--- src/rtl/adder_pkg.sv ---
// Shared types and elaboration helpers for the pipelined Kogge-Stone adder.
package adder_pkg;

   // One (G,P) pair per bit; vectors are pg_t [WIDTH-1:0].
   typedef struct packed {
      logic g;
      logic p;
   } pg_t;

   function automatic int clog2(input int n);
      int r;
      int v;
      r = 0;
      v = 1;
      while (v < n) begin
         v = v << 1;
         r++;
      end
      return r;
   endfunction

   function automatic int nstages(input int levels, input int sl);
      int n;
      n = (levels + sl - 1) / sl;
      return (n < 1) ? 1 : n;
   endfunction

   function automatic int stage_lo(input int s, input int sl);
      return s * sl;
   endfunction

   function automatic int stage_hi(input int s, input int sl, input int levels);
      int hi;
      hi = s * sl + sl;
      if (hi > levels) hi = levels;
      return hi - 1;
   endfunction

endpackage

--- src/rtl/adder_ks_stage.sv ---
// Prefix levels LO..HI followed by one elastic register slot.
module adder_ks_stage
   import adder_pkg::*;
#(
   parameter int WIDTH = 32,
   parameter int LO    = 0,
   parameter int HI    = 1
) (
   input  logic                   clk,
   input  logic                   rst_n,
   input  logic                   v_i,
   output logic                   rdy_o,
   input  pg_t [WIDTH-1:0]        pg_i,
   input  logic [WIDTH-1:0]       p_i,
   input  logic                   c0_i,
   output logic                   v_o,
   input  logic                   rdy_i,
   output pg_t [WIDTH-1:0]        pg_o,
   output logic [WIDTH-1:0]       p_o,
   output logic                   c0_o
);

   logic             v_q;
   pg_t [WIDTH-1:0]  pg_d, pg_q;
   logic [WIDTH-1:0] p_q;
   logic             c0_q;
   logic             adv;

   always_comb begin
      pg_t [WIDTH-1:0] cur;
      pg_t [WIDTH-1:0] nxt;
      cur = pg_i;
      for (int k = LO; k <= HI; k++) begin
         nxt = cur;
         // Bits below the lookback distance pass straight through.
         for (int i = (1 << k); i < WIDTH; i++) begin
            nxt[i].g = cur[i].g | (cur[i].p & cur[i-(1<<k)].g);
            nxt[i].p = cur[i].p & cur[i-(1<<k)].p;
         end
         cur = nxt;
      end
      pg_d = cur;
   end

   assign adv   = !v_q || rdy_i;
   assign rdy_o = adv;

   always_ff @(posedge clk) begin
      if (!rst_n) begin
         v_q  <= 1'b0;
         pg_q <= '0;
         p_q  <= '0;
         c0_q <= 1'b0;
      end else if (adv) begin
         v_q <= v_i;
         if (v_i) begin
            pg_q <= pg_d;
            p_q  <= p_i;
            c0_q <= c0_i;
         end
      end
   end

   assign v_o  = v_q;
   assign pg_o = pg_q;
   assign p_o  = p_q;
   assign c0_o = c0_q;

endmodule

--- src/rtl/adder_ks_pipe.sv ---
// Pipelined Kogge-Stone add/sub with valid/ready on both sides.
// ADDER_KS_PIPE_FLAGS_EN adds out_zero/out_neg result flags.
module adder_ks_pipe
   import adder_pkg::*;
#(
   parameter int WIDTH        = 32,
   parameter int STAGE_LEVELS = 2
) (
   input  logic             clk,
   input  logic             rst_n,
   input  logic             in_valid,
   output logic             in_ready,
   input  logic [WIDTH-1:0] a,
   input  logic [WIDTH-1:0] b,
   input  logic             cin,
   input  logic             sub,
   output logic             out_valid,
   input  logic             out_ready,
   output logic [WIDTH-1:0] sum,
   output logic             cout,
   output logic             ovf
`ifdef ADDER_KS_PIPE_FLAGS_EN
   ,
   output logic             out_zero,
   output logic             out_neg
`endif
);

   localparam int LEVELS  = clog2(WIDTH);
   localparam int NSTAGES = nstages(LEVELS, STAGE_LEVELS);

   logic [WIDTH-1:0] b_eff, p0, g0;
   logic             c0;
   pg_t [WIDTH-1:0]  pg0;

   always_comb begin
      b_eff = sub ? ~b : b;
      c0    = sub ? 1'b1 : cin;
      p0    = a ^ b_eff;
      g0    = a & b_eff;
      for (int i = 0; i < WIDTH; i++) begin
         pg0[i].g = g0[i];
         pg0[i].p = p0[i];
      end
      // Carry-in becomes part of bit 0's generate.
      pg0[0].g = g0[0] | (p0[0] & c0);
   end

   for (genvar s = 0; s < NSTAGES; s++) begin : g_stg
      logic             v_in, rdy_in, v, rdy;
      pg_t [WIDTH-1:0]  pg_in, pg;
      logic [WIDTH-1:0] p_in, p;
      logic             c0_in, c0q;

      if (s == 0) begin : g_src
         assign v_in  = in_valid;
         assign pg_in = pg0;
         assign p_in  = p0;
         assign c0_in = c0;
      end else begin : g_mid
         assign v_in  = g_stg[s-1].v;
         assign pg_in = g_stg[s-1].pg;
         assign p_in  = g_stg[s-1].p;
         assign c0_in = g_stg[s-1].c0q;
      end

      if (s == NSTAGES - 1) begin : g_end
         assign rdy_in = out_ready;
      end else begin : g_fwd
         assign rdy_in = g_stg[s+1].rdy;
      end

      adder_ks_stage #(
         .WIDTH (WIDTH),
         .LO    (stage_lo(s, STAGE_LEVELS)),
         .HI    (stage_hi(s, STAGE_LEVELS, LEVELS))
      ) u_stage (
         .clk   (clk),
         .rst_n (rst_n),
         .v_i   (v_in),
         .rdy_o (rdy),
         .pg_i  (pg_in),
         .p_i   (p_in),
         .c0_i  (c0_in),
         .v_o   (v),
         .rdy_i (rdy_in),
         .pg_o  (pg),
         .p_o   (p),
         .c0_o  (c0q)
      );
   end

   pg_t [WIDTH-1:0]  pg_l;
   logic [WIDTH-1:0] p_l, g_l, p_pref;
   logic             c0_l;
   logic             unused_pref;

   assign pg_l      = g_stg[NSTAGES-1].pg;
   assign p_l       = g_stg[NSTAGES-1].p;
   assign c0_l      = g_stg[NSTAGES-1].c0q;
   assign out_valid = g_stg[NSTAGES-1].v;
   assign in_ready  = g_stg[0].rdy;

   // Post-processing reads only the last register, so it holds under stall.
   always_comb begin
      for (int i = 0; i < WIDTH; i++) begin
         g_l[i]    = pg_l[i].g;
         p_pref[i] = pg_l[i].p;
      end
      sum  = p_l ^ {g_l[WIDTH-2:0], c0_l};
      cout = g_l[WIDTH-1];
      ovf  = g_l[WIDTH-1] ^ g_l[WIDTH-2];
   end

   assign unused_pref = ^p_pref;

`ifdef ADDER_KS_PIPE_FLAGS_EN
   assign out_zero = out_valid & (sum == '0);
   assign out_neg  = out_valid & sum[WIDTH-1];
`endif

endmodule

--- config.mk ---
export PLATFORM = ihp-sg13g2
export DESIGN_NAME = adder_ks_pipe
export DESIGN_NICKNAME = d
export VERILOG_FILES = /design/src/rtl/adder_pkg.sv /design/src/rtl/adder_ks_stage.sv /design/src/rtl/adder_ks_pipe.sv
export SDC_FILE = /design/constraint.sdc
export NUM_CORES = 1
export LEC_CHECK = 0
export BUFFER_PORTS_ARGS = -buffer_cell sg13g2_buf_2
export CAP_MARGIN = 20
export CORE_ASPECT_RATIO = 1.5
export CORE_MARGIN = 20
export CORE_UTILIZATION = 55
export DETAILED_ROUTE_END_ITERATION = 6
export GPL_ROUTABILITY_DRIVEN = 0
export PLACE_DENSITY = 0.75
export REMOVE_ABC_BUFFERS = 1
export SKIP_LAST_GASP = 1
export SLEW_MARGIN = 20
export SYNTH_ARGS = -nofsm -noshare
export SYNTH_HDL_FRONTEND = slang
export SYNTH_SLANG_ARGS = --single-unit
--- constraint.sdc ---
create_clock -name clk -period 1 [get_ports clk]
set_input_delay 0.2 -clock clk [delete_from_list [all_inputs] [get_ports clk]]
set_output_delay 0.2 -clock clk [all_outputs]
set_load 0.02 [all_outputs]
# Word-level counts from Yosys, hierarchy flattened
# Index checks and enable logic that the tools add are counted.
[word_totals]
reg_bits = 242
inputBits = 70
out_inout_bits = 36
wordCells = 523
[op_classes]
muxes = 2
bitwise = 363
reduce_logical = 9
[op_table]
columns = ["cell", "n"]
rows = [
  ["$and 1x1->1", 228],
  ["$or 1x1->1", 130],
  ["$xor 32x32->32", 2],
  ["$and 32x32->32", 1],
  ["$mux 32", 1],
  ["$not 32->32", 1],
  ["$reduce_and 2->1", 3],
  ["$logic_not 1->1", 3],
  ["$logic_or 1x1->1", 3],
  ["$mux 1", 1],
  ["$xor 1x1->1", 1],
]

# Longest topological paths before layout
# Gate-level depths: netlist of run 1.
[logic_depth]
word_depth = 9
ltp_mapped = 9
mapped_depth_nobuf = 5

# Cells and area by module
# Synthesis of run 1 repeated with hierarchy kept, for this count alone.
[unflattened]
cells_unflattened = 1677
area_unflattened_um2 = 28477.0
[modules_own_cells]
columns = ["mod", "n_inst", "cells_per_inst", "area_each_um2", "seq_area_each_um2"]
rows = [
  ["adder_ks_stage at g_stg[0].u_stage", 1, 538, 9135.5, 4800.9],
  ["adder_ks_stage at g_stg[1].u_stage", 1, 520, 8946.8, 4800.9],
  ["adder_ks_stage at g_stg[2].u_stage", 1, 481, 8475.1, 4800.9],
  ["adder_ks_pipe", 1, 138, 1919.6, 0.0],
]

# Worst setup path before layout of run 1
# OpenSTA, ideal clock, no wires.
[synth_timing]
kind = "reg-to-reg"
start = "register g_stg[2].u_stage.v_q"
end = "register g_stg[0].u_stage.pg_q (netlist bit g_stg[0].u_stage.pg_o[25])"
setup_ns = 0.125
t_arrival_ns = 1.018
required_time_ns = 0.875
setup_slack_ns = -0.143
stages_incl_launch_ff = 10
path_buffers = 4
synth_period_minus_slack_ns = 1.143
cell_sequence = "dfrbpq_1 -> nand2b_1 -> buf_4 -> or2_1 -> and2_1 -> buf_4 -> buf_8 -> buf_4 -> o21ai_1 -> a21oi_1"
[synth_via]
elab_chain_cells = 5
[synth_lines]
columns = ["element", "line", "text"]
rows = [
  ["start: declaration", "adder_ks_stage.sv:23", "logic v_q;"],
  ["start signal: assignment", "adder_ks_stage.sv:55", "v_q <= v_i;"],
  ["$logic_not 1->1", "adder_ks_stage.sv:45", "assign adv = !v_q || rdy_i;"],
  ["$logic_or 1x1->1 (3 in series)", "adder_ks_stage.sv:45", ""],
  ["named net in_ready", "adder_ks_pipe.sv:12", "output logic in_ready,"],
  ["$reduce_and 2->1 (no line)", "-", ""],
  ["end signal: assignment", "adder_ks_stage.sv:57", "pg_q <= pg_d;"],
  ["end: declaration", "adder_ks_stage.sv:24", "pg_t [WIDTH-1:0] pg_d, pg_q;"],
]
# The timed path passes the listed nets, and every way through them passes these cells.
# A chain may end at the register's enable or synchronous reset.

# Worst setup path after layout of run 1
[layout_timing]
start = "register g_stg[2].u_stage.v_q"
end = "register g_stg[1].u_stage.pg_q (netlist bit g_stg[1].u_stage.pg_o[17])"
[layout_via]
elab_chain_cells = 4
[layout_lines]
columns = ["element", "line"]
rows = [
  ["$logic_not 1->1", "adder_ks_stage.sv:45"],
  ["$logic_or 1x1->1 (2 in series)", "adder_ks_stage.sv:45"],
  ["$reduce_and 2->1 (no line)", "-"],
  ["end signal: assignment", "adder_ks_stage.sv:57"],
  ["end: declaration", "adder_ks_stage.sv:24"],
]
# Every way passes these cells.

==> results of run 1 <==
## worst min-delay path: stages
cell and delay [ns]:
buf_2 0.07, inv_1 0.05, a21oi_1 0.06
## cells by family after synthesis
family	after synthesis	share of synthesized area
AOI/OAI and AO/OA	539	0.200
DFF	242	0.459
other	1	0.000281
xor gates and xnor gates	97	0.0545
and+or+nand+nor	604	0.195
buffers and inverters	218	0.0916
## sequential cells by signal, indices dropped and copies added, names as in the netlist
register / flops
g_stg.u_stage.pg_o: 140
g_stg.u_stage.v_o: 3
g_stg.u_stage.p_o: 96
g_stg.u_stage.c0_o: 3
## layer usage
metal	up-vias	wire length (um)
Metal5	-	90
Metal4	19	5230
Metal3	669	22100
Metal2	6610	36500
Metal1	6987	-
## metrics by stage
| step | setup TNS [ns] | util | setup slack, ns |
|---|---|---|---|
| after CTS | -10.38 | 0.746 | -0.110 |
| final | -20.56 | 0.780 | -0.246 |
| after floorplan | -450.72 | - | -3.20 |
| after detailed placement | -29.23 | 0.657 | -0.326 |
| after global placement | -20.25 | 0.656 | -0.159 |
| after global routing | -35.05 | 0.780 | -0.297 |
## report_power, final
part / internal (W) / switching [W]
clock: 0.00545 / 0.00290
combinational: 0.00159 / 0.00172
sequential: 0.0136 / 0.000268
total: 0.0206 / 0.00488
## timing repair
action	in CTS	in global routing
endpoints found under the setup margin	214	249
setup buffers	32	22
pin swaps	104	115
resized for setup	269	238
## worst max path at each step
stage	from	endpoint	slack, ns	cells past startpoint
final	g_stg[2].u_stage.v_o	g_stg[1].u_stage.pg_o[17]	-0.25	8
after global routing	g_stg[2].u_stage.v_o	g_stg[1].u_stage.pg_o[17]	-0.30	8
after CTS	g_stg[2].u_stage.v_o	g_stg[0].u_stage.pg_o[18]	-0.11	8
after detailed placement	out_ready	g_stg[0].u_stage.pg_o[30]	-0.33	9
after global placement	sub	g_stg[0].u_stage.pg_o[63]	-0.16	9
after floorplan	g_stg[2].u_stage.v_o	g_stg[0].u_stage.p_o[29]	-3.20	4
## area by class of cell
| cell class | count | area (um^2) |
|---|---|---|
| timing repair buffer | 493 | 7630 |
| multi-input combinational | 1240 | 12800 |
| inverter | 37 | 203 |
| sequential | 242 | 11900 |
| clock buffer | 42 | 1710 |
| fill | 1706 | 10100 |
| tie | 242 | 1760 |
## cell usage after synthesis (all sizes together)
library cell,instances
buf,181
xnor2,63
a21oi,283
nand2b,1
a21o,40
nand2,163
nand3,118
nor2b,38
or3,5
and4,2
or2,19
a22oi,59
and2,33
tiehi,1
dfrbpq,242
xor2,34
o21ai,155
nand4,14
inv,37
nor2,163
nand3b,5
nor3,25
and3,18
a221oi,2
==> implementation parameters, run 1 <==
Parameter                              Value

Place
  Detailed placement HPWL ... roughly 43000 um
  Number of buffer cells added on primary ports ... around 110
  Number of placed instances, taps included ... 2215
  DP Area ... a little over 30000 um^2

Worst setup path
  Startpoint Class ... flip-flop
  Data required time at the worst endpoint ... approximately 1.2 ns
  Critical path class ... flip-flop to flip-flop
  Critical Path, Cell by Cell ... buf_2, nand3b_1, and2_2, buf_8, buf_8, buf_1, o21ai_1, a21oi_1
  Library cell contributing the largest single delay on the critical path ... and2_2
  Reg2reg end ... g_stg[1].u_stage.pg_o[17]
  Maximum net fanout on the critical path ... 7
  Crit path arrival time ... approximately 1.4 ns
  Crit path largest cell delay ... 0.21 ns
  Buf+Inv Stages, Crit Path ... 4
  Startpoint of the worst register-to-register path ... g_stg[2].u_stage.v_o
  Top delay family on crit path ... buffers and inverters
  Cells on worst reg2reg path ... 8
  Worst Setup End Kind ... flip-flop
  Reg2Reg Setup Slack ... -0.25 ns
  Most numerous cell on the critical path ... buf_8

Floorplanning
  Tap cells ... 0
  Initial Utilization ... 0.560
  Chip width ... approximately 220 um
  DIE AREA ... around 66000 um^2
  Overall die height ... around 300 um
  Core box area ... 46100 um^2
  Std-Cell Rows ... 69
  Top-Level Pins ... 106

Synth
  Total of flip-flops plus latches after synthesis ... 242
  Ys Warns ... 1
  Mean cell area of the mapped netlist ... about 15 um^2
  Post-synthesis instance area ... 25800 um^2
  Top post-synthesis cells by area ... dfrbpq_1 46%, a21oi_1 9.9%, o21ai_1 5.4%, nand2_1 4.6%, nor2_1 4.6%
  Cell count after synthesis ... between 1500 and 2000
  Sequential fraction of the synthesis area ... 0.459
  Area leader, netlist ... dfrbpq_1
  Portion of synthesized cell area occupied by the leading cell type ... 0.459
  Distinct cells, synth ... 30

STA
  Share of the cycle needed by the critical path after routing ... 1.25
  Pins over their slew limit ... 0
  Pin slew with the least headroom to its limit ... 0.287 ns
  Final worst path period need ... 1.25 ns
  Clk_skew ... 0.00963 ns
  Headroom to the max-slew limit ... 0.886
  RSZ-0062 raised after global routing ... true
  Hold violation count in the final report ... 0
  Max Fclk ... between 800 and 900 MHz
  Number of max-fanout violations in the final report ... 0
  Final setup margin ... -0.246 ns
  Worst hold-check slack ... 0.133 ns
  Setup Viol. Count Final ... 196

Global routing
  Vias in the first global route ... between 10000 and 15000
  Pin count of the biggest net entering global routing ... 9
  Metal4 GRT Util ... 0.00712
  Metal3 capacity usage during global routing ... 0.144
  Global routing usage on Metal2 ... 0.328
  GRT Util Overall ... 0.114
  Antenna violations before repair ... 0
  Gr busiest metal ... Metal2
  Overflow left after global routing ... 0
  Global-route wire length before repair ... 90200 um

Clocking
  Clock latency of the later-clocked register in the worst-skew pair ... 0.29 ns
  Clock tree from TritonCTS ... done
  Hold_buf cts ... 0
  CTS max path bufs ... 3
  CTS Root Cell ... buf_8
  Number of buffers created by CTS ... 40
  Number of sinks handled by clock tree synthesis ... 242
  Clock slew at the register clock pins of the worst setup and hold paths ... roughly 0.02 ns
  H-tree levels ... 3

Drt
  Vias/cell ... between 6 and 7
  DRT iter0 DRCs ... roughly 1100
  Overall via count from detail_route ... 14285
  Remaining antenna violation count ... 0
  Post-Route WL ... 63900 um
  DRC violation count after routing ... 0
  Average wire per cell in the routed design ... 27.8 um
  Initial DRT Pass Iterations ... 4

Power
  Power Density ... just over 700 nW/um^2
  Static Leak ... 987 nW
  Power, Total ... about 0.026 W
  Maximum ir drop on the vdd rail ... between 20 and 25 mV

Job
  Max Cap Violations ... 0

Final layout
  Most frequent cells in the layout ... 242 x tiehi, 229 x dfrbpq_1, 182 x buf_1
  P&R area growth vs syn ... 39.3%
  Fraction of final layout cells with drive strength greater than 1 ... 0.277
  Total number of nets in the final design ... 2366
  Number of inserted diodes ... 0
  Commonest non-fill, non-tap cell in the layout ... tiehi
  Post-route cell area ... between 30000 and 40000 um^2
  Final standard cell count with taps included and fillers excluded ... between 2000 and 2500

Hold path
  Hold Path Stages ... 3
  Worst hold-check path type ... input port to flip-flop
  Hold wc startpoint ... in_valid
  Terminating pin of the worst hold path ... g_stg[0].u_stage.v_o

Status
  Status ... finished, violations left
  Violations in the final reports ... negative setup slack
No activity file was read; power rests on OpenSTA's default activity.
==> run 2: changes to the inputs <==
--- a/config.mk
+++ b/config.mk
@@ -9,10 +9,9 @@
 export CAP_MARGIN = 20
 export CORE_ASPECT_RATIO = 1.5
 export CORE_MARGIN = 20
-export CORE_UTILIZATION = 55
+export CORE_UTILIZATION = 28
 export DETAILED_ROUTE_END_ITERATION = 6
 export GPL_ROUTABILITY_DRIVEN = 0
-export PLACE_DENSITY = 0.75
 export REMOVE_ABC_BUFFERS = 1
 export SKIP_LAST_GASP = 1
 export SLEW_MARGIN = 20
==> run 2 against run 1 <==
- total power grew 1.8%
- critical path type unchanged
- the run still ends with negative setup slack unresolved
- final area fell by 3.1%
- die area rose by 79%
- sequential power about the same
- sequential cell count stayed put
- critical endpoint is now g_stg[1].u_stage.pg_o[29]
- combinational power is 8.2% lower
- global-route usage is 5.0 points lower
- count of clock-buffer cells in the layout did not move
- highest routed layer unchanged
- worst setup slack gained 0.13 ns
- via count decreased by 6.7%
- final cell count is 0.17% higher
==> implementation parameters, run 2 (synthesis gave the netlist of run 1 again) <==
Parameter                              Value

STA
  Setup Viol. Count Final ... 128 (was 196)
  Headroom to the max-slew limit ... 0.884 (was 0.886)
  Share of the cycle needed by the critical path after routing ... 1.12 (was 1.25)
  Number of max-fanout violations in the final report ... 0 (unchanged)
  Pin slew with the least headroom to its limit ... 0.292 ns (was 0.287 ns)
  Final worst path period need ... 1.12 ns (was 1.25 ns)
  RSZ-0062 raised after global routing ... true (unchanged)
  Final setup margin ... -0.119 ns (was -0.246 ns)
  Hold violation count in the final report ... 0 (unchanged)
  Pins over their slew limit ... 0 (unchanged)
  Clk_skew ... 0.00621 ns (was 0.00963 ns)
  Max Fclk ... 894 MHz (was 803 MHz)
  Setup TNS ... -3.70 ns (was -20.56 ns)

Worst setup path
  Crit path arrival time ... 1.26 ns (was 1.40 ns)
  Startpoint of the worst register-to-register path ... g_stg[2].u_stage.v_o (unchanged)
  Data required time at the worst endpoint ... 1.14 ns (was 1.15 ns)
  Critical path class ... flip-flop to flip-flop (unchanged)
  Cells on worst reg2reg path ... 7 (was 8)
  Start point of the critical path ... g_stg[2].u_stage.v_o (unchanged)
  Reg2Reg Setup Slack ... -0.12 ns (was -0.25 ns)
  Worst Setup End Kind ... flip-flop (unchanged)
  Maximum net fanout on the critical path ... 7 (unchanged)
  Reg2reg end ... g_stg[1].u_stage.pg_o[29] (was g_stg[1].u_stage.pg_o[17])
  Startpoint Class ... flip-flop (unchanged)
  Endpoint of the most critical setup path ... g_stg[1].u_stage.pg_o[29] (was g_stg[1].u_stage.pg_o[17])

Clocking
  Clock tree from TritonCTS ... done (unchanged)
  H-tree levels ... 3 (unchanged)
  Hold_buf cts ... 0 (unchanged)
  CTS max path bufs ... 3 (unchanged)
  Number of buffers created by CTS ... 40 (unchanged)
  Clock latency of the later-clocked register in the worst-skew pair ... 0.26 ns (was 0.29 ns)
  CTS Root Cell ... buf_16 (was buf_8)
  Number of sinks handled by clock tree synthesis ... 242 (unchanged)
  Clock slew at the register clock pins of the worst setup and hold paths ... 0.02 ns (about the same)

Status
  Violations in the final reports ... negative setup slack (unchanged)
  Status ... finished, violations left (unchanged)

Floorplanning
  Overall die height ... 412 um (was 305 um)
  Std-Cell Rows ... 97 (was 69)
  Core box area ... 90800 um^2 (was 46100 um^2)
  DIE AREA ... 119000 um^2 (was 66200 um^2)
  Top-Level Pins ... 106 (unchanged)
  Initial Utilization ... 0.284 (was 0.560)
  Tap cells ... 0 (unchanged)
  Chip width ... 288 um (was 217 um)

Hold path
  Worst hold-check path type ... input port to flip-flop (unchanged)
  Hold wc startpoint ... in_valid (unchanged)

Power
  Power Density ... 745 nW/um^2 (was 710 nW/um^2)
  Maximum ir drop on the vdd rail ... 24.1 mV (was 21.9 mV)
  Static Leak ... 3740 nW (was 987 nW)

Global routing
  Vias in the first global route ... 13313 (was 13352)
  Pin count of the biggest net entering global routing ... 9 (unchanged)
  GRT Util Overall ... 0.0636 (was 0.114)
  Global-route wire length before repair ... 89500 um (was 90200 um)
  Overflow left after global routing ... 0 (unchanged)
  Antenna violations before repair ... 0 (unchanged)

Final layout
  Filler cells ... 5699 (was 1706)
  Multi-input logic area ... 12200 um^2 (was 12800 um^2)
  Util after Layout ... 0.384 (was 0.780)
  Largest register FFs ... 140 (unchanged)
  Sequential cell area ... 11900 um^2 (about the same)
  Number of inserted diodes ... 0 (unchanged)
  Fraction of final layout cells with drive strength greater than 1 ... 0.227 (was 0.277)
  Most frequent cells in the layout ... 242 x tiehi, 232 x a21oi_1, 206 x dfrbpq_1 (was 242 x tiehi, 229 x dfrbpq_1, 182 x buf_1)
  P&R area growth vs syn ... 35.0% (was 39.3%)
  Commonest non-fill, non-tap cell in the layout ... tiehi (unchanged)
  Total number of nets in the final design ... 2370 (was 2366)

Drt
  Overall via count from detail_route ... 13332 (was 14285)
  DRT iter0 DRCs ... 693 (was 1053)
  Initial DRT Pass Iterations ... 4 (unchanged)
  Post-Route WL ... 58300 um (was 63900 um)
  Metal4 wire len ... 2890 um (was 5230 um)
  Remaining antenna violation count ... 0 (unchanged)
  WL Metal3 ... 21700 um (was 22100 um)
  Average wire per cell in the routed design ... 25.3 um (was 27.8 um)
  DRC violation count after routing ... 0 (unchanged)
  WL Metal2 ... 33700 um (was 36500 um)
  Vias/cell ... 5.80 (was 6.22)

Place
  Detailed placement HPWL ... 47000 um (was 42900 um)
  Number of buffer cells added on primary ports ... 105 (unchanged)
  Worst slack, placed ... -0.267 ns (was -0.326 ns)

Job
  Max Cap Violations ... 0 (unchanged)
==> run 2: changes by cell type in the layout (fill, tap and decap cells not counted), moves of 23 or more <==
cell and change:
nand2_2 -56, dfrbpq_2 +23, nand2_1 +56, dfrbpq_1 -23
a21oi_1 +52, a21oi_2 -52
==> run 2: layout make-up <==
cell class / count / area share
Inverter: 37 / 0.00583
Timing Repair Buffer: 497 / 0.197
Multi-Input combinational cell: 1240 / 0.350
Tie cell: 242 / 0.0504
Sequential cell: 242 / 0.342
Clock buffer: 42 / 0.0547
==> run 2: how the worst min path moves through the flow <==
stage | to | slack, ns | cells past startpoint
3_5_place_dp | g_stg[0].u_stage.p_o[0] | 0.29 | 2
4_1_cts | g_stg[0].u_stage.v_o | 0.1 | 3
5_1_grt | g_stg[0].u_stage.v_o | 0.10 | 3
3_3_place_gp | g_stg[2].u_stage.p_o[9] | 0.28 | 2
2_1_floorplan | g_stg[1].u_stage.p_o[0] | 0.27 | 2
6_report | g_stg[0].u_stage.v_o | 0.14 | 3
==> run 2: metrics by stage <==
stage                     power (W)  std cells  instance area [um^2]  hold slack [ns]
after floorplan              0.0151       1761                 25400            0.273
after global placement       0.0163       2216                 30300            0.282
after detailed placement     0.0164       2217                 30300            0.286
after CTS                    0.0259       2275                 34000           0.0974
after global routing         0.0267       2300                 34800            0.100
final                        0.0260       2300                 34800            0.136
==> run 2: worst max-delay path, stage by stage, from the launching register on <==
cell      delay [ns]
dfrbpq_2        0.18
buf_1           0.07
nand3b_1        0.07
and2_2          0.18
buf_8           0.12
nand3_1         0.21
o21ai_1         0.11
nor2_1          0.05
==> run 2: report_power, final <==
part	internal (W)	switching [W]	total (W)
Clock	0.00611	0.00298	0.00909
Combinational	0.00146	0.00158	0.00304
Sequential	0.0136	0.000227	0.0138
==> run 2: timing repair <==
item | in CTS | in global routing
setup endpoints to repair | 212 | 256
pin swaps | 88 | 57
gates resized for setup | 220 | 110
setup buffers | 17 | 30
endpoints found under the hold margin | 0 | 0
==> run 2: layer usage <==
metal	vias up	share of wire	track usage
Metal4	2	0.050	0.00588
Metal1	6992	-	-
Metal3	315	0.37	0.0852
Metal2	6023	0.58	0.172
Metal5	-	0.00034	0
==> run 3: changes to the inputs <==
--- a/config.mk
+++ b/config.mk
@@ -7,11 +7,14 @@
 export LEC_CHECK = 0
 export BUFFER_PORTS_ARGS = -buffer_cell sg13g2_buf_2
 export CAP_MARGIN = 20
+export CELL_PAD_IN_SITES_DETAIL_PLACEMENT = 0
+export CELL_PAD_IN_SITES_GLOBAL_PLACEMENT = 1
 export CORE_ASPECT_RATIO = 1.5
 export CORE_MARGIN = 20
 export CORE_UTILIZATION = 28
 export DETAILED_ROUTE_END_ITERATION = 6
 export GPL_ROUTABILITY_DRIVEN = 0
+export PLACE_DENSITY_LB_ADDON = 0.1
 export REMOVE_ABC_BUFFERS = 1
 export SKIP_LAST_GASP = 1
 export SLEW_MARGIN = 20
==> run 3 against run 2 <==
- the run still ends with negative setup slack unresolved
- sequential power about the same
- non-clock buffer count up 26
- via count down 3.2%
- core utilization up 0.83 points
- fmax down 0.77%
- clock power up 2%
- largest cell class unchanged
==> implementation parameters, run 3 (synthesis gave the netlist of run 1 again) <==
Parameter                              Value

Final layout
  Filler cells ... 5862 (was 5699)
  Most frequent cells in the layout ... 242 x tiehi, 235 x dfrbpq_1, 228 x a21oi_1 (was 242 x tiehi, 232 x a21oi_1, 206 x dfrbpq_1)
  Util after Layout ... 0.392 (was 0.384)
  P&R area growth vs syn ... 37.9% (was 35.0%)
  Largest register FFs ... 140 (unchanged)
  Fraction of final layout cells with drive strength greater than 1 ... 0.222 (was 0.227)
  Total number of nets in the final design ... 2396 (was 2370)
  Commonest non-fill, non-tap cell in the layout ... tiehi (unchanged)
  Number of inserted diodes ... 0 (unchanged)

Worst setup path
  Crit path arrival time ... 1.25 ns (was 1.26 ns)
  Critical Path, Cell by Cell ... nand2b_2, or2_1, and2_2, buf_16, nand2_2, buf_8, buf_16, o21ai_1 (was buf_1, nand3b_1, and2_2, buf_8, nand3_1, o21ai_1, nor2_1)
  Worst Setup End Kind ... flip-flop (unchanged)
  Most numerous cell on the critical path ... buf_16
  Critical path class ... flip-flop to flip-flop (unchanged)
  Library cell contributing the largest single delay on the critical path ... dfrbpq_2 (was nand3_1)
  Startpoint Class ... flip-flop (unchanged)
  Maximum net fanout on the critical path ... 7 (unchanged)
  Crit path largest cell delay ... 0.18 ns (was 0.21 ns)
  Data required time at the worst endpoint ... 1.12 ns (was 1.14 ns)

Floorplanning
  Initial Utilization ... 0.284 (unchanged)
  Tap cells ... 0 (unchanged)
  Core box area ... 90800 um^2 (unchanged)
  Chip width ... 288 um (unchanged)
  Overall die height ... 412 um (unchanged)
  DIE AREA ... 119000 um^2 (unchanged)
  Top-Level Pins ... 106 (unchanged)
  Std-Cell Rows ... 97 (unchanged)

Drt
  Remaining antenna violation count ... 0 (unchanged)
  Vias/cell ... 5.55 (was 5.80)
  DRC violation count after routing ... 0 (unchanged)
  DRT iter0 DRCs ... 609 (was 693)
  WL Metal2 ... 40800 um (was 33700 um)
  Metal4 wire len ... 906 um (was 2890 um)
  Average wire per cell in the routed design ... 28.8 um (was 25.3 um)
  Overall via count from detail_route ... 12900 (was 13332)
  Post-Route WL ... 66900 um (was 58300 um)
  Initial DRT Pass Iterations ... 5 (was 4)
  WL Metal3 ... 25200 um (was 21700 um)

Status
  Status ... finished, violations left (unchanged)
  Violations in the final reports ... negative setup slack (unchanged)

Clocking
  CTS max path bufs ... 3 (unchanged)
  H-tree levels ... 3 (unchanged)
  CTS Root Cell ... buf_16 (unchanged)
  Clock latency of the later-clocked register in the worst-skew pair ... 0.27 ns (was 0.26 ns)
  Number of sinks handled by clock tree synthesis ... 242 (unchanged)
  Number of buffers created by CTS ... 40 (unchanged)
  Clock tree from TritonCTS ... done (unchanged)
  Clock slew at the register clock pins of the worst setup and hold paths ... 0.03 ns (was 0.02 ns)

Global routing
  Pin count of the biggest net entering global routing ... 9 (unchanged)
  Vias in the first global route ... 13410 (was 13313)
  GRT Util Overall ... 0.0743 (was 0.0636)
  Global-route wire length before repair ... 99700 um (was 89500 um)
  Overflow left after global routing ... 0 (unchanged)
  Antenna violations before repair ... 0 (unchanged)

STA
  Headroom to the max-slew limit ... 0.888 (was 0.884)
  Share of the cycle needed by the critical path after routing ... 1.13 (was 1.12)
  Pin slew with the least headroom to its limit ... 0.281 ns (was 0.292 ns)
  Pins over their slew limit ... 0 (unchanged)
  Clk_skew ... 0.00559 ns (was 0.00621 ns)
  RSZ-0062 raised after global routing ... true (unchanged)
  Number of max-fanout violations in the final report ... 0 (unchanged)
  Final worst path period need ... 1.13 ns (was 1.12 ns)
  Final setup margin ... -0.128 ns (was -0.119 ns)
  Hold violation count in the final report ... 0 (unchanged)
  Worst hold-check slack ... 0.132 ns (was 0.136 ns)
  Max Fclk ... 887 MHz (was 894 MHz)
  Setup Viol. Count Final ... 159 (was 128)

Job
  Max Cap Violations ... 0 (unchanged)

Place
  Detailed placement HPWL ... 54700 um (was 47000 um)
  Number of buffer cells added on primary ports ... 105 (unchanged)

Power
  Power Density ... 739 nW/um^2 (was 745 nW/um^2)
  Maximum ir drop on the vdd rail ... 19.6 mV (was 24.1 mV)
  Static Leak ... 3670 nW (was 3740 nW)

Hold path
  Worst hold-check path type ... input port to flip-flop (unchanged)
## run 3: repair_timing
action	in CTS	in global routing
setup endpoints to repair	244	262
pin swaps	87	61
gates resized for setup	200	128
hold buffers	0	0
setup buffers	38	17
## run 3: final timing paths
check,cells past startpoint,end,from,slack [ns]
worst max-delay path,8,g_stg[0].u_stage.pg_o[28],g_stg[2].u_stage.v_o,-0.13
worst min-delay path,3,g_stg[2].u_stage.v_o,rst_n,0.13
worst max register to register,8,g_stg[0].u_stage.pg_o[28],g_stg[2].u_stage.v_o,-0.13
worst min register to register,2,g_stg[1].u_stage.p_o[5],g_stg[1].u_stage.p_o[5],0.29
## run 3: final cells by class
type | count | area [um^2] | share of cell area
tie | 242 | 1760 | 0.0493
multi-input combinational | 1240 | 12300 | 0.344
sequential | 242 | 11900 | 0.333
clock buffer | 42 | 1910 | 0.0535
timing repair buffer | 523 | 7600 | 0.214
inverter | 37 | 203 | 0.00571
## run 3: per-stage QoR
stage / worst slack, ns / area, um^2 / std cells / total power [W] / setup TNS, ns
2_1_floorplan: -3.20 / 25400 / 1761 / 0.0151 / -450.72
3_3_place_gp: -0.324 / 30800 / 2255 / 0.0166 / -52.20
3_5_place_dp: -0.424 / 30800 / 2256 / 0.0166 / -52.81
4_1_cts: -0.207 / 34600 / 2315 / 0.0263 / -27.73
5_1_grt: -0.224 / 35600 / 2326 / 0.0272 / -29.01
6_report: -0.128 / 35600 / 2326 / 0.0263 / -8.09
## run 3: metal layers
metal,track usage,share of wire
Metal2,0.201,0.61
Metal3,0.104,0.38
Metal4,0.000780,0.014
Metal5,0,0.00010
## run 3: worst max-delay path: cells and delay by family, from the launching register on
family	cells	cell delay (ns)
AOI/OAI and AO/OA	1	0.13
DFF	1	0.18
buffers and inverters	3	0.26
and+or+nand+nor	4	0.39
## run 3: power breakdown
group | internal (W) | total, W | switching (W)
registers | 0.0136 | 0.0138 | 0.000251
logic | 0.00156 | 0.00321 | 0.00165
clock network | 0.00611 | 0.00925 | 0.00314
total | 0.0213 | 0.0263 | 0.00504
